The PDK used here is ASAP7 with modified .lib files: the timing, capacitance and power values were changed, while the .lef, .gds and wire RC files are unchanged. All results below are for the modified .lib, and differ from what the original PDK gives.

<file path="config.mk">
export PLATFORM = asap7
export DESIGN_NAME = spi_boot_responder_flat
export DESIGN_NICKNAME = d
export VERILOG_FILES = /design/src/rtl/spi_boot_pkg.sv /design/src/rtl/spi_boot_responder_if.sv /design/src/rtl/spi_pin_sync.sv /design/src/rtl/spi_boot_responder.sv /design/src/flat_wrapper.sv
export SDC_FILE = /design/constraint.sdc
export NUM_CORES = 1
export LEC_CHECK = 0
export BC_NLDM_LIB_FILES = /design/modified/asap7sc7p5t_AO_RVT_FF_nldm_211120.lib /design/modified/asap7sc7p5t_INVBUF_RVT_FF_nldm_220122.lib /design/modified/asap7sc7p5t_OA_RVT_FF_nldm_211120.lib /design/modified/asap7sc7p5t_SIMPLE_RVT_FF_nldm_211120.lib /design/modified/asap7sc7p5t_SEQ_RVT_FF_nldm_220123.lib
export BUFFER_PORTS_ARGS = -buffer_cell BUFx2_ASAP7_75t_R
export CELL_PAD_IN_SITES_DETAIL_PLACEMENT = 1
export CELL_PAD_IN_SITES_GLOBAL_PLACEMENT = 1
export CORE_MARGIN = 0.5
export CORE_UTILIZATION = 45
export CORNER = BC
export CTS_CLUSTER_DIAMETER = 10
export CTS_CLUSTER_SIZE = 14
export DETAILED_ROUTE_END_ITERATION = 10
export PLACE_DENSITY_LB_ADDON = 0.1
export SETUP_SLACK_MARGIN = 40.0
export SYNTH_ARGS = -nofsm -noshare
export SYNTH_HDL_FRONTEND = slang
export SYNTH_SLANG_ARGS = --single-unit
</file>
<file path="constraint.sdc">
# times in ps, capacitances in fF
create_clock -name CLOCK -period 200 [get_ports CLOCK]
set_input_delay 20 -clock CLOCK [delete_from_list [all_inputs] [get_ports CLOCK]]
set_output_delay 20 -clock CLOCK [all_outputs]
set_load 1 [all_outputs]
</file>
<file path="src/rtl/spi_boot_pkg.sv">
// Shared opcodes, FSM state encoding and default identity for the SPI boot responder.
package spi_boot_pkg;

  localparam logic [7:0]  OP_READ          = 8'h03;
  localparam logic [7:0]  OP_FAST_READ     = 8'h0B;
  localparam logic [7:0]  OP_RDSR          = 8'h05;
  localparam logic [7:0]  OP_RDID          = 8'h9F;
  localparam logic [23:0] DEFAULT_JEDEC_ID = 24'hEF4017;

  typedef enum logic [2:0] {
    ST_IDLE,
    ST_CMD,
    ST_ADDR,
    ST_DUMMY,
    ST_DATA,
    ST_STAT,
    ST_ID,
    ST_IGNORE
  } state_t;

endpackage

</file>
<file path="src/rtl/spi_boot_responder_if.sv">
// Synchronous byte-memory read port between the responder (master) and the boot memory (slave).
interface spi_boot_responder_if #(
  parameter int ADDR_W = 19
);
  logic              mem_rd_req;
  logic [ADDR_W-1:0] mem_addr;
  logic [7:0]        mem_rd_data;

  modport master (output mem_rd_req, output mem_addr, input mem_rd_data);
  modport slave  (input mem_rd_req, input mem_addr, output mem_rd_data);
endinterface

</file>
<file path="src/rtl/spi_pin_sync.sv">
// Synchronizers and edge detectors for SCK, SS_N and MOSI in the system clock domain.
// SS_N falls are reported only after SS_N has been seen high following reset.
module spi_pin_sync #(
  parameter int SYNC_STAGES = 2
) (
  input  logic clk,
  input  logic rst,
  input  logic sck,
  input  logic ss_n,
  input  logic mosi,
  output logic sck_rise,
  output logic sck_fall,
  output logic ss_fall,
  output logic ss_rise,
  output logic ss_sync,
  output logic mosi_sync
);
  logic [SYNC_STAGES-1:0] sck_q, ss_q, mosi_q;
  logic [SYNC_STAGES:0]   settle;
  logic                   sck_prev, ss_prev, ss_armed;

  always_ff @(posedge clk) begin
    if (rst) begin
      sck_q    <= '0;
      ss_q     <= '1;
      mosi_q   <= '0;
      settle   <= '0;
      sck_prev <= 1'b0;
      ss_prev  <= 1'b1;
      ss_armed <= 1'b0;
    end else begin
      sck_q    <= {sck_q[SYNC_STAGES-2:0], sck};
      ss_q     <= {ss_q[SYNC_STAGES-2:0], ss_n};
      mosi_q   <= {mosi_q[SYNC_STAGES-2:0], mosi};
      settle   <= {settle[SYNC_STAGES-1:0], 1'b1};
      sck_prev <= sck_q[SYNC_STAGES-1];
      ss_prev  <= ss_q[SYNC_STAGES-1];
      // chain contents are only trusted once the reset value has been flushed out
      if (settle[SYNC_STAGES] && ss_prev) ss_armed <= 1'b1;
    end
  end

  assign sck_rise  = sck_q[SYNC_STAGES-1] & ~sck_prev;
  assign sck_fall  = ~sck_q[SYNC_STAGES-1] & sck_prev;
  assign ss_fall   = ss_armed & ss_prev & ~ss_q[SYNC_STAGES-1];
  assign ss_rise   = ss_q[SYNC_STAGES-1] & ~ss_prev;
  assign ss_sync   = ss_q[SYNC_STAGES-1];
  assign mosi_sync = mosi_q[SYNC_STAGES-1];

endmodule

</file>
<file path="src/rtl/spi_boot_responder.sv">
// SPI mode-0 boot-flash responder serving READ/RDSR/RDID from a synchronous byte memory.
// Defining SPI_RESP_FAST_READ_EN adds FAST READ (0x0B) with one dummy byte.
// IDLE wait SS_N | CMD opcode | ADDR 24-bit address | DUMMY fast-read pad
// DATA memory bytes | STAT status 00 | ID JEDEC bytes then 00 | IGNORE unsupported
module spi_boot_responder
  import spi_boot_pkg::*;
#(
  parameter int          ADDR_W      = 19,
  parameter logic [23:0] JEDEC_ID    = DEFAULT_JEDEC_ID,
  parameter int          SYNC_STAGES = 2
) (
  input  logic CLOCK,
  input  logic RESET,
  input  logic spi_sck,
  input  logic spi_ss_n,
  input  logic spi_mosi,
  output logic spi_miso,
  output logic spi_miso_oe,
  output logic busy,
  output logic cmd_err,
  spi_boot_responder_if.master mem
);
  logic              sck_rise, sck_fall, ss_fall, ss_rise, ss_sync, mosi_sync;
  state_t            state;
  logic [2:0]        bit_cnt, tx_cnt;
  logic [1:0]        byte_idx;
  logic [ADDR_W-2:0] sh;
  logic [ADDR_W-1:0] sh_next;
  logic [7:0]        tx_sh, prefetch, tx_next;
  logic              req_d, cap_to_tx;
`ifdef SPI_RESP_FAST_READ_EN
  logic              fast;
`endif

  spi_pin_sync #(.SYNC_STAGES(SYNC_STAGES)) u_pin_sync (
    .clk      (CLOCK),
    .rst      (RESET),
    .sck      (spi_sck),
    .ss_n     (spi_ss_n),
    .mosi     (spi_mosi),
    .sck_rise (sck_rise),
    .sck_fall (sck_fall),
    .ss_fall  (ss_fall),
    .ss_rise  (ss_rise),
    .ss_sync  (ss_sync),
    .mosi_sync(mosi_sync)
  );

  function automatic logic [7:0] id_byte(input logic [1:0] idx);
    case (idx)
      2'd0:    id_byte = JEDEC_ID[23:16];
      2'd1:    id_byte = JEDEC_ID[15:8];
      2'd2:    id_byte = JEDEC_ID[7:0];
      default: id_byte = 8'h00;
    endcase
  endfunction

  assign sh_next = {sh, mosi_sync};

  always_comb begin
    tx_next = {tx_sh[6:0], 1'b0};
    if (tx_cnt == 3'd7) begin
      case (state)
        ST_DATA: tx_next = prefetch;
        ST_ID:   tx_next = id_byte(byte_idx);
        default: tx_next = 8'h00;
      endcase
    end
  end

  always_ff @(posedge CLOCK) begin
    if (RESET) begin
      state          <= ST_IDLE;
      bit_cnt        <= '0;
      tx_cnt         <= '0;
      byte_idx       <= '0;
      sh             <= '0;
      tx_sh          <= '0;
      prefetch       <= '0;
      req_d          <= 1'b0;
      cap_to_tx      <= 1'b0;
      spi_miso       <= 1'b0;
      spi_miso_oe    <= 1'b0;
      busy           <= 1'b0;
      cmd_err        <= 1'b0;
      mem.mem_rd_req <= 1'b0;
      mem.mem_addr   <= '0;
`ifdef SPI_RESP_FAST_READ_EN
      fast           <= 1'b0;
`endif
    end else begin
      mem.mem_rd_req <= 1'b0;
      cmd_err        <= 1'b0;
      busy           <= ~ss_sync;
      req_d          <= mem.mem_rd_req;
      // deselect wins over any SCK edge seen in the same cycle
      if (ss_rise) begin
        state       <= ST_IDLE;
        spi_miso_oe <= 1'b0;
        spi_miso    <= 1'b0;
        bit_cnt     <= '0;
        req_d       <= 1'b0;
      end else if (ss_fall) begin
        state       <= ST_CMD;
        bit_cnt     <= '0;
        byte_idx    <= '0;
        spi_miso_oe <= 1'b0;
      end else begin
        if (req_d) begin
          if (cap_to_tx) tx_sh <= mem.mem_rd_data;
          else           prefetch <= mem.mem_rd_data;
        end
        if (sck_rise && state != ST_IDLE && state != ST_IGNORE) begin
          bit_cnt <= bit_cnt + 3'd1;
          sh      <= sh_next[ADDR_W-2:0];
        end
        case (state)
          ST_CMD: if (sck_rise && bit_cnt == 3'd7) begin
            case (sh_next[7:0])
              OP_READ: begin
                state    <= ST_ADDR;
                byte_idx <= '0;
`ifdef SPI_RESP_FAST_READ_EN
                fast     <= 1'b0;
              end
              OP_FAST_READ: begin
                state    <= ST_ADDR;
                byte_idx <= '0;
                fast     <= 1'b1;
`endif
              end
              OP_RDSR: begin
                state       <= ST_STAT;
                tx_sh       <= 8'h00;
                tx_cnt      <= '0;
                spi_miso_oe <= 1'b1;
              end
              OP_RDID: begin
                state       <= ST_ID;
                tx_sh       <= id_byte(2'd0);
                byte_idx    <= 2'd1;
                tx_cnt      <= '0;
                spi_miso_oe <= 1'b1;
              end
              default: begin
                state   <= ST_IGNORE;
                cmd_err <= 1'b1;
              end
            endcase
          end
          ST_ADDR: if (sck_rise && bit_cnt == 3'd7) begin
            if (byte_idx == 2'd2) begin
              mem.mem_addr   <= sh_next;
              mem.mem_rd_req <= 1'b1;
              cap_to_tx      <= 1'b1;
`ifdef SPI_RESP_FAST_READ_EN
              if (fast) begin
                state <= ST_DUMMY;
              end else begin
                state       <= ST_DATA;
                spi_miso_oe <= 1'b1;
                tx_cnt      <= '0;
              end
`else
              state       <= ST_DATA;
              spi_miso_oe <= 1'b1;
              tx_cnt      <= '0;
`endif
            end else begin
              byte_idx <= byte_idx + 2'd1;
            end
          end
`ifdef SPI_RESP_FAST_READ_EN
          ST_DUMMY: if (sck_rise && bit_cnt == 3'd7) begin
            state       <= ST_DATA;
            spi_miso_oe <= 1'b1;
            tx_cnt      <= '0;
          end
`endif
          ST_DATA, ST_STAT, ST_ID: begin
            if (state == ST_DATA && sck_rise && bit_cnt == 3'd0) begin
              mem.mem_addr   <= mem.mem_addr + ADDR_W'(1);
              mem.mem_rd_req <= 1'b1;
              cap_to_tx      <= 1'b0;
            end
            if (sck_fall) begin
              spi_miso <= tx_sh[7];
              tx_sh    <= tx_next;
              tx_cnt   <= tx_cnt + 3'd1;
              if (state == ST_ID && tx_cnt == 3'd7 && byte_idx != 2'd3)
                byte_idx <= byte_idx + 2'd1;
            end
          end
          default: ;
        endcase
      end
    end
  end

endmodule
</file>
<file path="src/flat_wrapper.sv">
// flat-port wrapper written by rule: the top's interface ports become plain ports
module spi_boot_responder_flat import spi_boot_pkg::*;
#(
  parameter int          ADDR_W      = 19,
  parameter logic [23:0] JEDEC_ID    = DEFAULT_JEDEC_ID,
  parameter int          SYNC_STAGES = 2
)
  (CLOCK, RESET, spi_sck, spi_ss_n, spi_mosi, spi_miso, spi_miso_oe, busy, cmd_err, mem_mem_rd_req, mem_mem_addr, mem_mem_rd_data);
  spi_boot_responder_if #(.ADDR_W(ADDR_W)) mem_i ();
  input  logic CLOCK;
  input  logic RESET;
  input  logic spi_sck;
  input  logic spi_ss_n;
  input  logic spi_mosi;
  output logic spi_miso;
  output logic spi_miso_oe;
  output logic busy;
  output logic cmd_err;
  output wire logic [$bits(mem_i.mem_rd_req)-1:0] mem_mem_rd_req;
  output wire logic [$bits(mem_i.mem_addr)-1:0] mem_mem_addr;
  input wire logic [$bits(mem_i.mem_rd_data)-1:0] mem_mem_rd_data;
  assign mem_mem_rd_req = mem_i.mem_rd_req;
  assign mem_mem_addr = mem_i.mem_addr;
  assign mem_i.mem_rd_data = mem_mem_rd_data;
  spi_boot_responder #(.ADDR_W(ADDR_W), .JEDEC_ID(JEDEC_ID), .SYNC_STAGES(SYNC_STAGES)) u_core (.CLOCK(CLOCK), .RESET(RESET), .spi_sck(spi_sck), .spi_ss_n(spi_ss_n), .spi_mosi(spi_mosi), .spi_miso(spi_miso), .spi_miso_oe(spi_miso_oe), .busy(busy), .cmd_err(cmd_err), .mem(mem_i));
endmodule
</file>
<file path="asap7_excerpts/config.mk">
# Excerpt of asap7/config.mk
# The design's config.mk overrides what is set with ?=.
export DONT_USE_CELLS          = *x1p*_ASAP7* *xp*_ASAP7*
export DONT_USE_CELLS          += SDF* ICG*
export PLACE_DENSITY ?= 0.60
export MIN_ROUTING_LAYER       ?= M2
export MIN_CLK_ROUTING_LAYER   ?= M4
export MAX_ROUTING_LAYER       ?= M7
</file>
<file path="asap7_excerpts/tech.lef">
# Excerpt of asap7/lef/asap7_tech_1x_201209.lef
LAYER M1
  TYPE ROUTING ;
  DIRECTION VERTICAL ;
  PITCH 0.036 ;
  WIDTH 0.018 ;
END M1
LAYER M2
  TYPE ROUTING ;
  DIRECTION HORIZONTAL ;
  WIDTH 0.018 ;
  PITCH 0.045 0.036 ;
END M2
LAYER M3
  TYPE ROUTING ;
  DIRECTION VERTICAL ;
  PITCH 0.036 ;
  WIDTH 0.018 ;
END M3
LAYER M4
  TYPE ROUTING ;
  DIRECTION HORIZONTAL ;
  PITCH 0.048 ;
  WIDTH 0.024 ;
END M4
LAYER M5
  TYPE ROUTING ;
  DIRECTION VERTICAL ;
  PITCH 0.048 ;
  WIDTH 0.024 ;
END M5
LAYER M6
  TYPE ROUTING ;
  DIRECTION HORIZONTAL ;
  PITCH 0.064 ;
  WIDTH 0.032 ;
END M6
LAYER M7
  TYPE ROUTING ;
  DIRECTION VERTICAL ;
  PITCH 0.064 ;
  WIDTH 0.032 ;
  TYPE ROUTING ;
  DIRECTION VERTICAL ;
END M7
# Excerpt of asap7/lef/asap7sc7p5t_28_R_1x_220121a.lef
SITE asap7sc7p5t
  CLASS CORE ;
  SIZE 0.054 BY 0.270 ;
END asap7sc7p5t
</file>
<file path="asap7_excerpts/setRC.tcl">
# Excerpt of asap7/setRC.tcl
# kohm/um and fF/um, for estimates until the routed wires are extracted.
set_layer_rc -layer M2 -resistance 4.62311E-02 -capacitance 1.84542E-01
set_layer_rc -layer M3 -resistance 3.63251E-02 -capacitance 1.53955E-01
set_layer_rc -layer M4 -resistance 2.03083E-02 -capacitance 1.89434E-01
set_layer_rc -layer M5 -resistance 1.93005E-02 -capacitance 1.71593E-01
set_layer_rc -layer M6 -resistance 1.18619E-02 -capacitance 1.76146E-01
set_layer_rc -layer M7 -resistance 1.25311E-02 -capacitance 1.47030E-01
set_wire_rc -signal -resistance 3.23151E-02 -capacitance 1.73323E-01
set_wire_rc -clock -resistance 5.13971E-02 -capacitance 1.44549E-01
</file>
<file path="asap7_excerpts/modified/cells.lib">
/* modified .lib (not the original values) */
/* An excerpt, not the whole library; the values are the modified ones that the flow read. It holds,
   for a selection of cell families, the type with the most instances after synthesis of the first
   run. Some cells of the worst setup path after layout of the first run are included. Some of that
   path's arcs have their delay table, with only the index points near the path's slews and loads.
   Where several tables fit an arc's edges, the slowest sets its delay; tables that set no delay on
   this path are left out. Further tables are examples, with their first few index points only.
   Units and nominal conditions, the same in each file, are given once. Other cells, attributes and
   tables are omitted. */
/* /design/modified/asap7sc7p5t_AO_RVT_FF_nldm_211120.lib (modified) */
library (asap7sc7p5t_AO_RVT_FF_nldm_211120) {
  delay_model : table_lookup;
  capacitive_load_unit (1,ff);
  leakage_power_unit : "1pW";
  time_unit : "1ps";
  voltage_unit : "1V";
  input_threshold_pct_fall : 50;
  input_threshold_pct_rise : 50;
  nom_voltage : 0.77;
  output_threshold_pct_fall : 50;
  output_threshold_pct_rise : 50;
  slew_lower_threshold_pct_fall : 10;
  slew_lower_threshold_pct_rise : 10;
  slew_upper_threshold_pct_fall : 90;
  slew_upper_threshold_pct_rise : 90;
  lu_table_template (delay_template_7x7_x1) {
    variable_1 : input_net_transition;
    variable_2 : total_output_net_capacitance;
  }
  power_lut_template (power_template_7x7_x1) {
    variable_1 : input_transition_time;
    variable_2 : total_output_net_capacitance;
  }
  cell (AO21x1_ASAP7_75t_R) {
    area : 0.08748;
    leakage_power () {
      value : 86.1159;
    }
    pin (Y) {
      direction : output;
      function : "(A1 * A2) + (B)";
      max_capacitance : 46.08;
      timing () {
        related_pin : "A1";
        timing_sense : positive_unate;
        timing_type : combinational;
        cell_rise (delay_template_7x7_x1) {
          index_1 ("10, 20");
          index_2 ("0.72, 1.44");
          values ( \
            "8.5681, 10.0461", \
            "9.51106, 11.0161" \
          );
        }
      }
      internal_power () {
        related_pin : "B";
        when : "(!A1 * !A2)";
        rise_power (power_template_7x7_x1) {
          index_1 ("5, 10");
          index_2 ("0.72, 1.44, 2.88");
          values ( \
            "0.0784747, 0.0821665, 0.0853681", \
            "0.0747067, 0.0777445, 0.0810583" \
          );
        }
      }
    }
    pin (A1) {
      direction : input;
      capacitance : 0.607608;
      rise_capacitance : 0.607608;
      fall_capacitance : 0.599365;
    }
    pin (A2) {
      direction : input;
      capacitance : 0.62149;
      rise_capacitance : 0.62149;
      fall_capacitance : 0.621321;
    }
    pin (B) {
      direction : input;
      capacitance : 0.621774;
      rise_capacitance : 0.614282;
      fall_capacitance : 0.621774;
    }
  }
}
/* /design/modified/asap7sc7p5t_INVBUF_RVT_FF_nldm_220122.lib (modified) */
library (asap7sc7p5t_INVBUF_RVT_FF_nldm_211120) {
  lu_table_template (delay_template_7x7_x1) {
    variable_1 : input_net_transition;
    variable_2 : total_output_net_capacitance;
  }
  cell (BUFx2_ASAP7_75t_R) {
    area : 0.0729;
    leakage_power () {
      value : 135.687;
    }
    pin (Y) {
      direction : output;
      function : "A";
      max_capacitance : 92.16;
    }
    pin (A) {
      direction : input;
      capacitance : 0.703991;
      rise_capacitance : 0.703991;
      fall_capacitance : 0.703581;
    }
  }
  cell (BUFx3_ASAP7_75t_R) {
    area : 0.08748;
    pin (Y) {
      direction : output;
      function : "A";
      max_capacitance : 92.16;
      timing () {
        related_pin : "A";
        timing_sense : positive_unate;
        timing_type : combinational;
        cell_rise (delay_template_7x7_x1) {
          index_1 ("10, 20");
          index_2 ("5.76, 11.52, 23.04");
          values ( \
            "10.7753, 14.0126, 20.2859", \
            "12.4406, 15.6517, 21.927" \
          );
        }
      }
    }
    pin (A) {
      direction : input;
      capacitance : 0.846086;
      rise_capacitance : 0.845907;
      fall_capacitance : 0.846086;
    }
  }
  cell (INVx1_ASAP7_75t_R) {
    area : 0.04374;
    leakage_power () {
      value : 43.3795;
    }
    pin (Y) {
      direction : output;
      function : "!A";
      max_capacitance : 46.08;
      timing () {
        related_pin : "A";
        timing_sense : negative_unate;
        timing_type : combinational;
        cell_rise (delay_template_7x7_x1) {
          index_1 ("10, 20, 40");
          index_2 ("1.44, 2.88");
          values ( \
            "7.36882, 10.5741", \
            "9.70586, 13.5024", \
            "12.9244, 18.0102" \
          );
        }
      }
    }
    pin (A) {
      direction : input;
      capacitance : 0.676879;
      rise_capacitance : 0.676841;
      fall_capacitance : 0.676879;
    }
  }
}
/* /design/modified/asap7sc7p5t_OA_RVT_FF_nldm_211120.lib (modified) */
library (asap7sc7p5t_OA_RVT_FF_nldm_211120) {
  lu_table_template (delay_template_7x7_x1) {
    variable_1 : input_net_transition;
    variable_2 : total_output_net_capacitance;
  }
  power_lut_template (power_template_7x7_x1) {
    variable_1 : input_transition_time;
    variable_2 : total_output_net_capacitance;
  }
  cell (OA211x2_ASAP7_75t_R) {
    area : 0.11664;
    leakage_power () {
      value : 128.548;
    }
    pin (Y) {
      direction : output;
      function : "(A1 * B * C) + (A2 * B * C)";
      max_capacitance : 92.16;
      timing () {
        related_pin : "B";
        timing_sense : positive_unate;
        timing_type : combinational;
        when : "(A1 * !A2 * C)";
        cell_rise (delay_template_7x7_x1) {
          index_1 ("5, 10");
          index_2 ("2.88, 5.76");
          values ( \
            "16.9157, 20.4504", \
            "17.6694, 21.2057" \
          );
        }
      }
      internal_power () {
        related_pin : "C";
        when : "(!A1 * A2 * B)";
        rise_power (power_template_7x7_x1) {
          index_1 ("5, 10, 20");
          index_2 ("1.44, 2.88");
          values ( \
            "0.208009, 0.213447", \
            "0.20608, 0.211334", \
            "0.203686, 0.208124" \
          );
        }
      }
    }
    pin (A1) {
      direction : input;
      capacitance : 0.649399;
      rise_capacitance : 0.643967;
      fall_capacitance : 0.649399;
    }
    pin (A2) {
      direction : input;
      capacitance : 0.684503;
      rise_capacitance : 0.68408;
      fall_capacitance : 0.684503;
    }
    pin (B) {
      direction : input;
      capacitance : 0.52442;
      rise_capacitance : 0.52442;
      fall_capacitance : 0.516349;
    }
    pin (C) {
      direction : input;
      capacitance : 0.536713;
      rise_capacitance : 0.536713;
      fall_capacitance : 0.52697;
    }
  }
  cell (OA31x2_ASAP7_75t_R) {
    area : 0.2187;
    pin (Y) {
      direction : output;
      function : "(A1 * B1) + (A2 * B1) + (A3 * B1)";
      max_capacitance : 92.16;
      timing () {
        related_pin : "A1";
        timing_sense : positive_unate;
        timing_type : combinational;
        cell_rise (delay_template_7x7_x1) {
          index_1 ("5, 10, 20");
          index_2 ("1.44, 2.88");
          values ( \
            "15.5778, 17.643", \
            "16.5579, 18.6305", \
            "18.7478, 20.8103" \
          );
        }
      }
    }
    pin (A1) {
      direction : input;
      capacitance : 1.17223;
      rise_capacitance : 1.15048;
      fall_capacitance : 1.17223;
    }
    pin (A2) {
      direction : input;
      capacitance : 1.1774;
      rise_capacitance : 1.1583;
      fall_capacitance : 1.1774;
    }
    pin (A3) {
      direction : input;
      capacitance : 1.39043;
      rise_capacitance : 1.39043;
      fall_capacitance : 1.38852;
    }
    pin (B1) {
      direction : input;
      capacitance : 0.667397;
      rise_capacitance : 0.667397;
      fall_capacitance : 0.658368;
    }
  }
}
/* /design/modified/asap7sc7p5t_SIMPLE_RVT_FF_nldm_211120.lib (modified) */
library (asap7sc7p5t_SIMPLE_RVT_FF_nldm_250407) {
  lu_table_template (delay_template_7x7) {
    variable_1 : input_net_transition;
    variable_2 : total_output_net_capacitance;
  }
  cell (AND2x2_ASAP7_75t_R) {
    area : 0.08748;
    cell_leakage_power : 115.151;
    leakage_power () {
      value : 115.151;
    }
    pin (Y) {
      direction : output;
      function : "(A * B)";
      max_capacitance : 92.16;
    }
    pin (A) {
      direction : input;
      capacitance : 0.463732;
      rise_capacitance : 0.463732;
      fall_capacitance : 0.454474;
    }
    pin (B) {
      direction : input;
      capacitance : 0.473149;
      rise_capacitance : 0.472434;
      fall_capacitance : 0.473149;
    }
  }
  cell (AND4x1_ASAP7_75t_R) {
    area : 0.10206;
    pin (Y) {
      direction : output;
      function : "(A * B * C * D)";
      max_capacitance : 46.08;
      timing () {
        related_pin : "D";
        timing_sense : positive_unate;
        timing_type : combinational;
        cell_rise (delay_template_7x7) {
          index_1 ("10, 20");
          index_2 ("0.72, 1.44");
          values ( \
            "21.4735, 24.2713", \
            "22.4824, 25.2798" \
          );
        }
      }
    }
    pin (A) {
      direction : input;
      capacitance : 0.539224;
      rise_capacitance : 0.538238;
      fall_capacitance : 0.539224;
    }
    pin (B) {
      direction : input;
      capacitance : 0.503364;
      rise_capacitance : 0.503364;
      fall_capacitance : 0.494719;
    }
    pin (C) {
      direction : input;
      capacitance : 0.501931;
      rise_capacitance : 0.501931;
      fall_capacitance : 0.492518;
    }
    pin (D) {
      direction : input;
      capacitance : 0.516646;
      rise_capacitance : 0.516646;
      fall_capacitance : 0.506635;
    }
  }
  cell (NAND2x1_ASAP7_75t_R) {
    area : 0.08748;
    cell_leakage_power : 124.869;
    leakage_power () {
      value : 124.869;
    }
    pin (Y) {
      direction : output;
      function : "(!A) + (!B)";
      max_capacitance : 46.08;
      timing () {
        related_pin : "A";
        timing_sense : negative_unate;
        timing_type : combinational;
        cell_rise (delay_template_7x7) {
          index_1 ("5, 10");
          index_2 ("0.72, 1.44");
          values ( \
            "5.19581, 6.53732", \
            "6.29397, 7.64349" \
          );
        }
      }
    }
    pin (A) {
      direction : input;
      capacitance : 0.938713;
      rise_capacitance : 0.938713;
      fall_capacitance : 0.90942;
    }
    pin (B) {
      direction : input;
      capacitance : 0.940078;
      rise_capacitance : 0.938678;
      fall_capacitance : 0.940078;
    }
  }
  cell (NOR2x1_ASAP7_75t_R) {
    area : 0.08748;
    cell_leakage_power : 47.7078;
    leakage_power () {
      value : 47.7078;
    }
    pin (Y) {
      direction : output;
      function : "(!A * !B)";
      max_capacitance : 46.08;
      timing () {
        related_pin : "A";
        timing_sense : negative_unate;
        timing_type : combinational;
        cell_rise (delay_template_7x7) {
          index_1 ("5, 10");
          index_2 ("0.72, 1.44");
          values ( \
            "6.10934, 7.81028", \
            "7.20671, 8.96194" \
          );
        }
      }
    }
    pin (A) {
      direction : input;
      capacitance : 0.980496;
      rise_capacitance : 0.947475;
      fall_capacitance : 0.980496;
    }
    pin (B) {
      direction : input;
      capacitance : 0.993771;
      rise_capacitance : 0.993771;
      fall_capacitance : 0.992007;
    }
  }
  cell (OR3x1_ASAP7_75t_R) {
    area : 0.08748;
    cell_leakage_power : 99.0171;
    leakage_power () {
      value : 99.0171;
    }
    pin (Y) {
      direction : output;
      function : "(A) + (B) + (C)";
      max_capacitance : 46.08;
      timing () {
        related_pin : "A";
        timing_sense : positive_unate;
        timing_type : combinational;
        cell_rise (delay_template_7x7) {
          index_1 ("5, 10");
          index_2 ("0.72, 1.44, 2.88");
          values ( \
            "7.18958, 8.68759, 11.4954", \
            "8.20238, 9.70229, 12.5155" \
          );
        }
      }
    }
    pin (A) {
      direction : input;
      capacitance : 0.758286;
      rise_capacitance : 0.758286;
      fall_capacitance : 0.756862;
    }
    pin (B) {
      direction : input;
      capacitance : 0.711297;
      rise_capacitance : 0.697694;
      fall_capacitance : 0.711297;
    }
    pin (C) {
      direction : input;
      capacitance : 0.749671;
      rise_capacitance : 0.734469;
      fall_capacitance : 0.749671;
    }
  }
  cell (XNOR2x2_ASAP7_75t_R) {
    area : 0.16038;
    cell_leakage_power : 148.19;
    leakage_power () {
      value : 148.19;
    }
    pin (Y) {
      direction : output;
      function : "(A * B) + (!A * !B)";
      max_capacitance : 92.16;
      timing () {
        related_pin : "A";
        timing_sense : non_unate;
        timing_type : combinational;
        cell_rise (delay_template_7x7) {
          index_1 ("5, 10");
          index_2 ("1.44, 2.88, 5.76");
          values ( \
            "21.7721, 24.1528, 28.4272", \
            "22.9852, 25.3717, 29.6417" \
          );
        }
      }
    }
    pin (A) {
      direction : input;
      capacitance : 1.02813;
      rise_capacitance : 1.02204;
      fall_capacitance : 1.02813;
    }
    pin (B) {
      direction : input;
      capacitance : 0.963623;
      rise_capacitance : 0.963623;
      fall_capacitance : 0.872306;
    }
  }
}
/* /design/modified/asap7sc7p5t_SEQ_RVT_FF_nldm_220123.lib (modified) */
library (asap7sc7p5t_SEQ_RVT_FF_nldm_220123) {
  lu_table_template (delay_template_7x7) {
    variable_1 : input_net_transition;
    variable_2 : total_output_net_capacitance;
  }
  power_lut_template (passive_power_template_7x1) {
    variable_1 : input_transition_time;
  }
  cell (DFFHQNx1_ASAP7_75t_R) {
    area : 0.2916;
    leakage_power () {
      value : 192.893;
    }
    pin (QN) {
      direction : output;
      function : "IQN";
      max_capacitance : 46.08;
    }
    pin (CLK) {
      direction : input;
      capacitance : 0.52723;
      rise_capacitance : 0.522623;
      fall_capacitance : 0.52723;
      internal_power () {
        when : "(!D * !QN)";
        fall_power (passive_power_template_7x1) {
          index_1 ("5, 10, 20");
          values ( \
            "0.598549, 0.593718, 0.589418" \
          );
        }
      }
    }
    pin (D) {
      direction : input;
      capacitance : 0.627563;
      rise_capacitance : 0.627563;
      fall_capacitance : 0.625449;
    }
    ff (IQN,IQNN) {
      clocked_on : "CLK";
      next_state : "!D";
    }
  }
  cell (DFFHQNx2_ASAP7_75t_R) {
    area : 0.30618;
    pin (QN) {
      direction : output;
      function : "IQN";
      max_capacitance : 92.16;
      timing () {
        related_pin : "CLK";
        timing_sense : non_unate;
        timing_type : rising_edge;
        cell_fall (delay_template_7x7) {
          index_1 ("5, 10, 20");
          index_2 ("11.52, 23.04, 46.08");
          values ( \
            "34.375, 43.3781, 59.4647", \
            "35.2555, 44.2713, 60.3334", \
            "36.8135, 45.8297, 61.8923" \
          );
        }
      }
    }
    pin (CLK) {
      direction : input;
      capacitance : 0.527179;
      rise_capacitance : 0.522589;
      fall_capacitance : 0.527179;
    }
    pin (D) {
      direction : input;
      capacitance : 0.627769;
      rise_capacitance : 0.627769;
      fall_capacitance : 0.625626;
    }
    ff (IQN,IQNN) {
      clocked_on : "CLK";
      next_state : "!D";
    }
  }
}
</file>
# results with the modified .lib
=== Use of the excerpt's cells after synthesis of the first run ===
{| class="wikitable"
|+ Cells by type
! cell type !! count !! total area (sq um)
|-
| DFFHQNx1 || 83 || 24.203
|-
| INVx1 || 65 || 2.843
|-
| AO21x1 || 61 || 5.336
|-
| OA211x2 || 47 || 5.482
|-
| NAND2x1 || 41 || 3.587
|-
| BUFx2 || 29 || 2.114
|-
| NOR2x1 || 26 || 2.274
|-
| OR3x1 || 23 || 2.012
|-
| AND2x2 || 20 || 1.750
|-
| AND4x1 || 9 || 0.919
|-
| XNOR2x2 || 2 || 0.321
|-
| OA31x2 || 1 || 0.219
|-
| types not in the excerpt (22) || 130 || 14.682
|-
| all cells || 537 || 65.741
|}

=== Worst setup path after layout of the first run, arc by arc ===
Loads are pin plus wire capacitance. Wire resistance can move a delay away from a plain table lookup.

* Kind: reg2reg
* Clock arrival at the launching flip-flop: 29.4 ps

{| class="wikitable"
|+ Arcs
! cell type !! arc !! transitions !! wire delay to the input (ps) !! input transition (ps) !! load capacitance (fF) !! cell delay (ps)
|-
| DFFHQNx2 || CLK->QN || rise->fall || 0.0 || 12.3 || 13.62 || 35.9
|-
| INVx1 || A->Y || fall->rise || 0.3 || 30.0 || 2.39 || 14.1
|-
| BUFx3 || A->Y || rise->rise || 0.3 || 18.3 || 7.15 || 12.5
|-
| AND2x2 || A->Y || rise->rise || 0.7 || 11.6 || 3.98 || 19.3
|-
| AO21x1 || A1->Y || rise->rise || 0.2 || 15.8 || 0.94 || 9.5
|-
| OA211x2 || B->Y || rise->rise || 0.1 || 5.9 || 5.19 || 19.5
|-
| AND4x1 || D->Y || rise->rise || 1.0 || 16.7 || 1.32 || 24.4
|-
| OA31x2 || A1->Y || rise->rise || 0.2 || 14.0 || 0.79 || 16.5
|}

* Arrival: 183.9 ps
* Data required time: 225.0 ps
* Slack: 41.1 ps

# results with the modified .lib
==> results of run 1 <==
[sequential cells by signal (all words and copies together) (netlist names), 2 cells and up]
| name | cells |
|---|---|
| u_core.tx_sh | 8 |
| u_core.sh | 18 |
| u_core.tx_cnt | 3 |
| u_core.u_pin_sync.settle | 3 |
| u_core.byte_idx | 2 |
| u_core.mem.mem_addr | 19 |
| u_core.state | 3 |
| u_core.u_pin_sync.ss_q | 2 |
| u_core.u_pin_sync.sck_q | 2 |
| u_core.bit_cnt | 3 |
| u_core.u_pin_sync.mosi_q | 2 |
| u_core.prefetch | 8 |
[path summary, 6_finish.rpt]
| check | to | cells past startpoint |
|---|---|---|
| setup / recovery | u_core.byte_idx[0]$_SDFFE_PP0P_ | 7 |
| hold / removal | u_core.u_pin_sync.sck_q[0]$_SDFF_PP0_ | 2 |
| setup reg to reg | u_core.byte_idx[0]$_SDFFE_PP0P_ | 7 |
| hold reg to reg | u_core.u_pin_sync.ss_q[1]$_SDFF_PP1_ | 1 |
[stage by stage]
stage | cells | hold WS (ps) | setup WS, ps | utilization, %
finish | 671 | 1.466 | 41.08 | 51.15
global route | 671 | 0.3589 | 37.80 | 51.15
CTS | 667 | 0.4784 | 40.41 | 50.84
detailed placement | 647 | 17.25 | 29.89 | 49.18
global placement | 647 | 17.32 | 33.26 | 49.18
floorplan | 537 | 17.02 | 42.20 | -
[power by group through the flow]
stage | registers (mW) | clock network, mW | logic (mW)
CTS | 0.527 | 0.385 | 0.0483
global placement | 0.542 | 0 | 0.0474
finish | 0.526 | 0.381 | 0.0488
global route | 0.527 | 0.402 | 0.0513
detailed placement | 0.543 | 0 | 0.0475
floorplan | 0.542 | 0 | 0.0371
[cell families (layout without fill, tap and decap cells)]
logic type / after synthesis / after routing
AND/OR/NAND/NOR: 173 / 173
AO/OA/AOI/OAI: 183 / 183
buffers and inverters: 95 / 141
XOR/XNOR: 3 / 3
flip-flops: 83 / 83
[per-layer routing]
| layer | global-route usage, % | vias up | wire (um) | part of all wire, % |
|---|---|---|---|---|
| M1 | - | 1967 | - | - |
| M2 | 27.84 | 2827 | 645 | 44 |
| M3 | 20.37 | 228 | 681 | 46 |
| M4 | 2.507 | 39 | 117 | 7.9 |
| M5 | 2.416 | 0 | 26 | 1.8 |
| M6 | 0 | 0 | 0 | 0 |
| M7 | 0 | - | 0 | 0 |
[layout make-up]
cell class / count / area share, %
tap: 88 / 3.507
clock buffer: 12 / 1.973
sequential: 83 / 33.15
timing repair buffer: 59 / 6.376
multi-input combinational: 359 / 50.63
inverter: 66 / 3.965
clock inverter: 4 / 0.3985
[cells in the mapped netlist (2+ instances only)]
master	count
NAND2x1	41
AND5x1	7
NOR3x1	5
INVx1	65
NOR2x1	26
AO21x1	61
DFFHQNx1	83
AOI21x1	16
OR2x2	15
AND4x1	9
BUFx2	29
OR3x1	23
AO32x1	5
OAI21x1	12
AND2x2	20
OA21x2	28
OA211x2	47
AND3x1	14
XNOR2x2	2
AOI211x1	4
AO221x1	5
OR4x1	8
[placed cells by master (no fill, tap or decap), types with 4 or more instances in the layout]
cell type	n
AO32x1	5
OAI21x1	12
AOI211x1	4
AND5x1	5
BUFx3	20
NAND2x1	40
DFFHQNx2	4
DFFHQNx1	79
AO221x1	5
AOI21x1	16
OR4x1	7
NOR2x1	26
OA211x2	47
BUFx4	9
AND2x2	19
OR2x2	15
BUFx2	38
INVx1	66
AND3x1	13
AO21x1	61
OR3x1	21
OA21x2	28
NOR3x1	5
AND4x1	9
[repair_timing]
item                                    in CTS  in global routing
endpoints found under the setup margin      15                 13
gates resized for setup                      6                  5
hold buffers                                 1                  1
setup buffers                                3                  3
hold endpoints to repair                     1                  1
pin swaps                                    1                  3
==> results.md, run 1 <==
- Status: finished clean
- Max_cap viols: 0
- HP Start: spi_sck
- RSZ-0062 raised after global routing: true
- Syn Nets: 550
- Synth top area cells: DFFHQNx1, OA211x2, AO21x1
- Reg area: about 24 um^2
- Crit path required time: 225 ps
- Final Setup Violations: 0
- Worst Tran Pin Value: 75.18 ps
- Antenna Cells: 0
- Static leakage: between 60 and 70 nW
- Maximum vdd drop: 3.553 mV
- Synthesis-stage register bit count: 83
- Longest Clk Path Bufs: 2
- CTS tree: built
- CTS root buf: BUFx4
- Layout Nets: 591
- FILL cells: 1012
- Final Hold Fails: 0
- PwrDens: 13060 mW/mm^2
- Combinational share of power: between 5 and 6%
- FP Rows: 44
- Clock Power Share: 39.8%
- Sw power: ~270 uW
- Switching power share of the total: roughly 28%
- Simple-gate share of the synthesized area: between 20 and 25%
- DP Area: 70.36 um^2
- Starting Density: 45.95%
- Worst setup path start: u_core.state[1]$_SDFFE_PP0P_
- Critical Path Fanout Max: 15
- Clock-pin slew on the worst setup and hold paths: 12 ps
- CTS Buf Count: 9
- CTS sink count: 83
- # H-tree levels: 3
- Internal Dissipation: around 700 uW
- Min-Delay Path Class: primary input to flop
- I/O Buffers: 36
- Synth Flop Type: DFFHQNx1
- CP top delay family: compound AO/OA/AOI/OAI gates
- Die height: 13.09 um
- Drt first pass iters: 4
- Final RePlAce weighted congestion: approximately 0.54
- R2r startpoint: u_core.state[1]$_SDFFE_PP0P_
- Post-synthesis sequential area ratio: 36.82%
- Post-Layout Inst Area: 73.18 um^2
- WL/cell: 2.194 um
- Final wirelength: between 1000 and 1500 um
- ANT nets after route: 0
- Grt total ovfl: 0
- Clock latency on the worst-skew pair: 30 ps
- Total power: 955.9 uW
- Crit path kind: flop to flop
- Share of cells above drive strength 1: 35.33%
- Yosys warning count: 1
- Total GRT Usage: 10.90%
- Largest net degree at the start of global routing: 28
- Synth Instances: roughly 540
- Crit end category: flop
- Setup TNS Final: 0 ps
- IO Pins: 37
- Area of the multi-input gates: 37.05 um^2
- Adder-cell share of the synthesized area: 0%
- Max Slew Vio Count: 0
- Worst rel slew slack: about three quarters
- Synthesized cell area: 65.74 um^2
- Share of power burned in registers: around 55%
- Cell Chain, Critical Path: INVx1 > BUFx3 > AND2x2 > AO21x1 > OA211x2 > AND4x1 > OA31x2
- Via count: 5061
- Core ar.: between 100 and 150 um^2
- Worst R2R Setup Slack: between 40 and 50 ps
- Compound-cell area share of the yosys netlist: a little under a third
- Synth top area share: between 30% and 40%
- FMAX: 6.292 GHz
- Min Tclk post-route: around 160 ps
- Synth async-reset ratio: 0%
- Via density: between 7 and 8
- First-pass GRT wire length: 2305 um
- Die footprint: about 170 um^2
- Fin crit share: 79.46%
- Leading area contributor after synthesis: DFFHQNx1
- Post-detail-place hpwl: approximately 1100 um
- CP Launch Type: flop
- Worst path slowest cell: DFFHQNx2
- Area grow syn2layout: 11.31%
- Xor-xnor portion of the synthesized cell area: 0.7319%
- Synth cell types: 34
- CP max stage delay: between 30 and 40 ps
- DR iter-0 viols: ~130
- Worst path bufs/invs: 2
- Die Span X: 13.09 um
- Skew final: 2.617 ps
- Main combinational cell family by area after synthesis: compound AO/OA/AOI/OAI gates
- Mapped Avg Cell Area: 0.1224 um^2
- Critical Path AT: around 180 ps
- Number of global-route vias before repair: 4716
- Drt drc: 0
Note: power is estimated with default switching activity, not from simulation.
==> run 2: changes to the inputs <==
ABC_AREA = 1   (was default)
CORE_UTILIZATION = 43   (was 45)
clock period = 130 ps   (was 200 ps; I/O delays follow)
# results with the modified .lib
==> run 2 against run 1 <==
  * The run now ends with setup timing unresolved
  * Clock-buffer cell count is 2 lower
  * Fmax grew 19%
  * Sequential power is 53% higher
  * Area after synthesis up 5.5%
  * Synthesized cell count is 9.9% higher
  * Critical path depth grew 4
  * Largest cell class unchanged
  * Highest routed layer unchanged
==> results.md, run 2 <==
- Adder-cell share of the synthesized area: 0% (unchanged)
- PwrDens: 17160 mW/mm^2 (+31%)
- Synth Flop Type: DFFHQNx1
- Grt total ovfl: 0 (unchanged)
- Crit path required time: 155 ps (-70 ps)
- Worst setup path start: u_core.state[0]$_SDFFE_PP0P_
- Max Slew Vio Count: 0 (unchanged)
- Leading area contributor after synthesis: DFFHQNx1
- Most common cell in the synthesized netlist: INVx1
- Synthesized cell area: 69.36 um^2 (+5.5%)
- CTS root buf: BUFx4
- Final Hold Fails: 0 (unchanged)
- Worst R2R Setup Slack: -4 ps (-45 ps)
- Core ar.: 156.9 um^2 (+9.7%)
- Fin Hold WS: 2.417 ps (+0.9513 ps)
- FP Rows: 46 (+4.5%)
- DR iter-0 viols: 53 (-59%)
- Synth async-reset ratio: 0% (unchanged)
- Total GRT Usage: 10.76% (-0.14 points)
- Status: complete, but fails checks
- FMAX: 7.472 GHz (+19%)
- Yosys warning count: 1 (unchanged)
- Synth top area cells: DFFHQNx1, NAND2x1, AO21x1
- Compound-cell area share of the yosys netlist: 29.81% (-0.31 points)
- Area grow syn2layout: 29.60%
- Min Tclk post-route: 133.8 ps (-25.10 ps)
- I/O Buffers: 36 (unchanged)
- Layout Nets: 755 (+28%)
- Starting Density: 44.19% (-1.8 points)
- Final wirelength: 1648 um (+12%)
- Post-synthesis sequential area ratio: 34.90% (-1.9 points)
- Number of global-route vias before repair: 5288 (+12%)
- Switching power share of the total: 31.10% (+3.0 points)
- Worst Tran Pin Value: 43.85 ps (-31.32 ps)
- Share of power burned in registers: 52.3% (-2.8 points)
- Post-synth top cells: INVx1, DFFHQNx1, NAND2x1
- Die footprint: 187.7 um^2 (+9.6%)
- IO Pins: 37 (unchanged)
- Synth top area share: 34.90% (-1.9 points)
- Die Span X: 13.70 um (+4.7%)
- Combinational share of power: 7.7% (+2.6 points)
- Final Setup Violations: 25 (+25)
- Max reg flops: 19 (unchanged)
- Fin crit share: 102.9% (+23 points)
- Synth cell types: 33 (-2.9%)
- Die height: 13.70 um (+4.7%)
- Top Registers: u_core.mem.mem_addr: 19 flops, u_core.sh: 18 flops
- CTS sink count: 83 (unchanged)
- Mapped Avg Cell Area: 0.1176 um^2 (-4.0%)
- CTS Buf Count: 9 (unchanged)
- Maximum vdd drop: 4.986 mV (+40%)
- Clock-pin slew on the worst setup and hold paths: 14 ps (about the same)
- ANT nets after route: 0 (unchanged)
- Register-to-Register Path Depth: 11 (+4)
- Synth Instances: 590 (+9.9%)
- Share of cells above drive strength 1: 44.44% (+9.1 points)
- Critical Path AT: 159 ps (-25 ps)
- Internal Dissipation: 1.063 mW (+55%)
- Main combinational cell family by area after synthesis: compound AO/OA/AOI/OAI gates
- Drt first pass iters: 3 (-1)
- Most common cell after layout, fill and taps aside: BUFx3
- WL/cell: 1.964 um (-10%)
- RSZ-0062 raised after global routing: true
- Clock latency on the worst-skew pair: 31 ps (about the same)
- Cell count of the worst hold path: 3 (+1)
- Skew final: 3.219 ps (+0.6025 ps)
- Post-route setup slack: -3.825 ps (-44.90 ps)
- R2R Path End: u_core.tx_cnt[1]$_SDFFE_PP0P_
- Most frequent cells in the layout: BUFx3, DFFHQNx1, INVx1, NAND2x1, AO21x1
- Antenna Cells: 0 (unchanged)
- Worst rel slew slack: 86.30% (+9.8 points)
- CP endpoint: u_core.tx_cnt[1]$_SDFFE_PP0P_
- R2r startpoint: u_core.state[0]$_SDFFE_PP0P_
- Failing checks: setup timing
- Syn Nets: 603 (+9.6%)
- Static leakage: 95.63 nW (+48%)
- Crit end category: flop
- CP Launch Type: flop
- # H-tree levels: 3 (unchanged)
- Drt drc: 0 (unchanged)
- Clock Power Share: 40.0% (+0.2 points)
- Synthesis-stage register bit count: 83 (unchanged)
- Critical Path Fanout Max: 4 (-11)
- DP Area: 80.47 um^2 (+14%)
- Sw power: 479.7 uW (+79%)
- CTS tree: built
- Largest net degree at the start of global routing: 25 (-11%)
- Min-Delay Path Class: primary input to flop
- Post-Layout Inst Area: 89.89 um^2 (+23%)
- Crit path kind: flop to flop
- Longest Clk Path Bufs: 2 (unchanged)
- Xor-xnor portion of the synthesized cell area: 0.4625% (-0.27 points)
- FILL cells: 1181 (+17%)
- Reg with most FFs: u_core.mem.mem_addr
- Post-detail-place hpwl: 1187 um (+12%)
- Max_cap viols: 0 (unchanged)
- Via count: 5440 (+7.5%)
- First-pass GRT wire length: 2598 um (+13%)
- Simple-gate share of the synthesized area: 25.14% (+0.44 points)
- Final RePlAce weighted congestion: 0.5403 (about the same)
- Via density: 6.484 (-14%)
==> run 2: changes by cell type after synthesis, sizes merged, moves of 21 or more <==
| cell | before | now |
|---|---|---|
| INV | 66 | 109 |
| NAND2 | 41 | 79 |
| OA211 | 47 | 10 |
| NOR2 | 26 | 54 |
| AOI21 | 16 | 43 |
| OR3 | 24 | 1 |
| OA21 | 28 | 49 |
==> run 2: worst min-delay path by stage <==
stage	start	end
CTS	spi_sck	u_core.u_pin_sync.sck_q[0]$_SDFF_PP0_
floorplan	u_core.u_pin_sync.ss_q[0]$_SDFF_PP1_	u_core.u_pin_sync.ss_q[1]$_SDFF_PP1_
detailed placement	u_core.u_pin_sync.ss_q[0]$_SDFF_PP1_	u_core.u_pin_sync.ss_q[1]$_SDFF_PP1_
global placement	u_core.u_pin_sync.ss_q[0]$_SDFF_PP1_	u_core.u_pin_sync.ss_q[1]$_SDFF_PP1_
global route	spi_sck	u_core.u_pin_sync.sck_q[0]$_SDFF_PP0_
finish	spi_sck	u_core.u_pin_sync.sck_q[0]$_SDFF_PP0_
==> run 2: final cells by class <==
type                            count  area (um^2)  share of cell area, %
Clock inverter                      6       0.7290                 0.8110
Sequential cell                    83        24.25                  26.97
Inverter                          109        5.453                  6.067
Multi-Input combinational cell    377        40.28                  44.82
Clock buffer                       10        1.239                  1.379
Tap cell                           92        2.683                  2.985
Timing Repair Buffer              162        15.25                  16.97
==> run 2: metrics by stage <==
step | utilization, % | TNS (ps) | power (mW) | setup slack [ps] | instances
after floorplan | - | -138.3 | 0.9120 | -9.871 | 590
after CTS | 55.76 | -2.008 | 1.546 | -1.050 | 825
after global routing | 57.27 | -182.7 | 1.582 | -8.428 | 839
after detailed placement | 51.27 | -37.83 | 0.9375 | -5.276 | 772
after global placement | 51.27 | -14.92 | 0.9360 | -2.844 | 772
final | 57.27 | -39.27 | 1.543 | -3.825 | 839
==> run 2: layer usage <==
metal	global-route usage (%)	share of wire, %	vias to the layer above	wire [um]
M1	-	-	2213	-
M2	24.13	41	3023	670
M3	23.01	53	176	876
M4	1.958	4.5	28	74
M5	2.672	1.7	0	28
M6	0	0	0	0
M7	0	0	-	0
==> run 2: logic make-up after synthesis <==
logic type	count (synthesis)
AO/OA/AOI/OAI	191
XOR/XNOR	2
buffers and inverters	130
flip-flops	83
AND/OR/NAND/NOR	184
==> run 2: what timing repair did <==
item,in CTS,in global routing
setup buffers,28,13
hold buffers,7,0
hold endpoints to repair,5,0
pin swaps,37,41
gates cloned,2,1
gates resized for setup,54,28
endpoints found under the setup margin,78,76
==> run 2: critical path, stage by stage (launching register included) <==
cell	delay [ps]
DFFHQNx2	28
BUFx3	10
INVx2	4
OR3x2	20
INVx4	7
AOI21x1	8
BUFx3	10
OA21x2	11
NAND2x2	7
BUFx3	10
OAI21x1	6
AOI21x1	6
==> run 2: power groups by stage <==
stage	combinational, mW	clock [mW]	sequential, mW
2_1_floorplan	0.0797	0	0.832
3_3_place_gp	0.103	0	0.833
3_5_place_dp	0.105	0	0.833
4_1_cts	0.116	0.622	0.808
5_1_grt	0.124	0.650	0.807
6_report	0.119	0.617	0.807
==> run 3: changes to the inputs <==
RECOVER_POWER = 25   (was default)
# results with the modified .lib
==> run 3 against run 2 <==
  * The flow still finishes with violations (setup timing)
  * Register-to-register slack hardly changed
  * Clock-buffer cell count unchanged
  * Critical path depth unchanged
  * Worst hold slack barely moved
  * Fmax decreased by 0.16%
  * Combinational power barely moved
  * Power hardly changed
  * Routed wire length shrank 0.24%
  * Sequential power about the same
  * Die area unchanged
  * Largest cell class unchanged
==> results.md, run 3 (synthesized netlist as in run 2, its figures left out) <==
- Status: complete, but fails checks
- Failing checks: setup timing
- FMAX: 7.461 GHz (-0.16%)
- CTS sink count: 83 (unchanged)
- Largest net degree at the start of global routing: 25 (unchanged)
- Starting Density: 44.19% (unchanged)
- Longest Clk Path Bufs: 2 (unchanged)
- Worst Tran Pin Value: 57.59 ps (+13.74 ps)
- Min Tclk post-route: 134.0 ps (+0.2110 ps)
- Drt first pass iters: 3 (unchanged)
- Highest metal used: M5
- Die footprint: 187.7 um^2 (unchanged)
- Worst setup path start: u_core.state[0]$_SDFFE_PP0P_
- R2R Path End: u_core.tx_cnt[1]$_SDFFE_PP0P_
- Crit path required time: 155 ps (about the same)
- Worst R2R Setup Slack: -4 ps (about the same)
- Switching power share of the total: 31.07% (about the same)
- Critical Path AT: 159 ps (about the same)
- Clock latency on the worst-skew pair: 31 ps (about the same)
- Drt drc: 0 (unchanged)
- Core Util, Final: 57.25% (about the same)
- Core ar.: 156.9 um^2 (unchanged)
- Combinational share of power: 7.7% (about the same)
- Area grow syn2layout: 29.54% (about the same)
- CP max stage delay: 28 ps (about the same)
- WL/cell: 1.959 um (-0.24%)
- FP Rows: 46 (unchanged)
- # H-tree levels: 3 (unchanged)
- ANT nets after route: 0 (unchanged)
- Post-detail-place hpwl: 1187 um (unchanged)
- Reg with most FFs: u_core.mem.mem_addr
- Maximum vdd drop: 4.985 mV (about the same)
- Share of cells above drive strength 1: 44.44% (unchanged)
- Post-Layout Inst Area: 89.84 um^2 (about the same)
- Share of power burned in registers: 52.4% (about the same)
- CTS Buf Count: 9 (unchanged)
- Worst path slowest cell: DFFHQNx2
- IO Pins: 37 (unchanged)
- Number of global-route vias before repair: 5288 (unchanged)
- Final Setup Violations: 23 (-8.0%)
- Cell mode on critical path: BUFx3
- CTS root buf: BUFx4
- Worst rel slew slack: 82.00% (-4.3 points)
- CP endpoint: u_core.tx_cnt[1]$_SDFFE_PP0P_
- Via density: 6.492 (+0.13%)
- Min-Delay Path Class: primary input to flop
- Clock-pin slew on the worst setup and hold paths: 14 ps (about the same)
- Max reg flops: 19 (unchanged)
- Most common cell after layout, fill and taps aside: BUFx3
- Layout Nets: 755 (unchanged)
- RSZ-0062 raised after global routing: true
- Grt total ovfl: 0 (unchanged)
- Sw power: 479.0 uW (-0.14%)
- Static leakage: 95.53 nW (-0.11%)
- CTS tree: built
- Die height: 13.70 um (unchanged)
- Internal Dissipation: 1.062 mW (about the same)
- Crit end category: flop
- M4 wire len: 72 um (-2.7%)
- Top Registers: u_core.mem.mem_addr: 19 flops, u_core.sh: 18 flops
- Critical Path Fanout Max: 4 (unchanged)
- Skew final: 3.242 ps (+0.02310 ps)
- Post-route setup slack: -4.036 ps (-0.2110 ps)
- Cell Chain, Critical Path: BUFx3 > INVx2 > OR3x2 > INVx4 > AOI21x1 > BUFx3 > OA21x2 > NAND2x2 > BUFx3 > OAI21x1 > AOI21x1
- Routed wl M3: 872 um (-0.46%)
- Max Slew Vio Count: 0 (unchanged)
- FILL cells: 1179 (-0.17%)
- PwrDens: 17160 mW/mm^2 (about the same)
- Most frequent cells in the layout: BUFx3, DFFHQNx1, INVx1, NAND2x1, AO21x1
- DR iter-0 viols: 54 (+1.9%)
- Clock Power Share: 40.0% (about the same)
- Final RePlAce weighted congestion: 0.5403 (unchanged)
- Final wirelength: 1644 um (-0.24%)
- First-pass GRT wire length: 2598 um (unchanged)
- Crit path kind: flop to flop
- Fin crit share: 103.1% (+0.16 points)
- Register-to-Register Path Depth: 11 (unchanged)
- Setup TNS Final: -38.24 ps (+1.030 ps)
- Antenna Cells: 0 (unchanged)
- Max_cap viols: 0 (unchanged)
- R2r startpoint: u_core.state[0]$_SDFFE_PP0P_
- I/O Buffers: 36 (unchanged)
- Total GRT Usage: 10.76% (unchanged)
- Final Hold Fails: 0 (unchanged)
- Via count: 5447 (+0.13%)
- CP Launch Type: flop
- Routed length on M2: 671 um (+0.15%)
- Die Span X: 13.70 um (unchanged)
- DP Area: 80.47 um^2 (unchanged)
==> run 3: what timing repair did <==
action                     CTS  global route
hold endpoints to repair     5             0
gates cloned                 2             1
pin swaps                   37            41
setup buffers               28            13
setup endpoints to repair   78            76
hold buffers                 7             0
resized for setup           54            28
==> run 3: final cells by class <==
cell class	instances	area, um^2	area share [%]
clock buffers	10	1.239	1.379
clock inverters	6	0.7290	0.8114
inverters	109	5.453	6.069
multi-input cells	377	40.28	44.84
flip-flops and latches	83	24.25	26.99
well taps	92	2.683	2.986
repair buffers	162	15.21	16.93
==> run 3: metrics by stage <==
| step | hold WS [ps] | cells | setup slack, ps | total power [mW] |
|---|---|---|---|---|
| after floorplan | 17.02 | 590 | -9.871 | 0.9120 |
| after global placement | 17.25 | 772 | -2.844 | 0.9360 |
| after detailed placement | 17.30 | 772 | -5.276 | 0.9375 |
| after CTS | 0.7007 | 825 | -1.050 | 1.546 |
| after global routing | 0.3629 | 839 | -8.437 | 1.581 |
| final | 2.421 | 839 | -4.036 | 1.541 |
==> run 3: worst max-delay path, delay by kind of cell (launching register included) <==
kind	cells	cell delay, ps
buffers and inverters	5	40
AO/OA/AOI/OAI	4	31
flip-flops	1	28
AND/OR/NAND/NOR	2	27
==> run 3: how the worst min path moves through the flow <==
stage	startpoint	to	slack [ps]	depth (start not counted)
2_1_floorplan	u_core.u_pin_sync.ss_q[0]$_SDFF_PP1_	u_core.u_pin_sync.ss_q[1]$_SDFF_PP1_	17	1
3_3_place_gp	u_core.u_pin_sync.ss_q[0]$_SDFF_PP1_	u_core.u_pin_sync.ss_q[1]$_SDFF_PP1_	17	1
5_1_grt	spi_sck	u_core.u_pin_sync.sck_q[0]$_SDFF_PP0_	0.4	3
4_1_cts	spi_sck	u_core.u_pin_sync.sck_q[0]$_SDFF_PP0_	0.7	3
3_5_place_dp	u_core.u_pin_sync.ss_q[0]$_SDFF_PP1_	u_core.u_pin_sync.ss_q[1]$_SDFF_PP1_	17	1
6_report	spi_sck	u_core.u_pin_sync.sck_q[0]$_SDFF_PP0_	2	3
==> run 3: power groups by stage <==
stage	Clock, mW	Combinational (mW)	Sequential (mW)
2_1_floorplan	0	0.0797	0.832
5_1_grt	0.650	0.124	0.807
6_report	0.616	0.118	0.807
3_3_place_gp	0	0.103	0.833
3_5_place_dp	0	0.105	0.833
4_1_cts	0.622	0.116	0.808
==> run 3: metal layers <==
metal  vias to the layer above  track usage, %
M6                           0               0
M5                           0           2.672
M1                        2213               -
M4                          28           1.958
M7                           -               0
M3                         172           23.01
M2                        3034           24.13
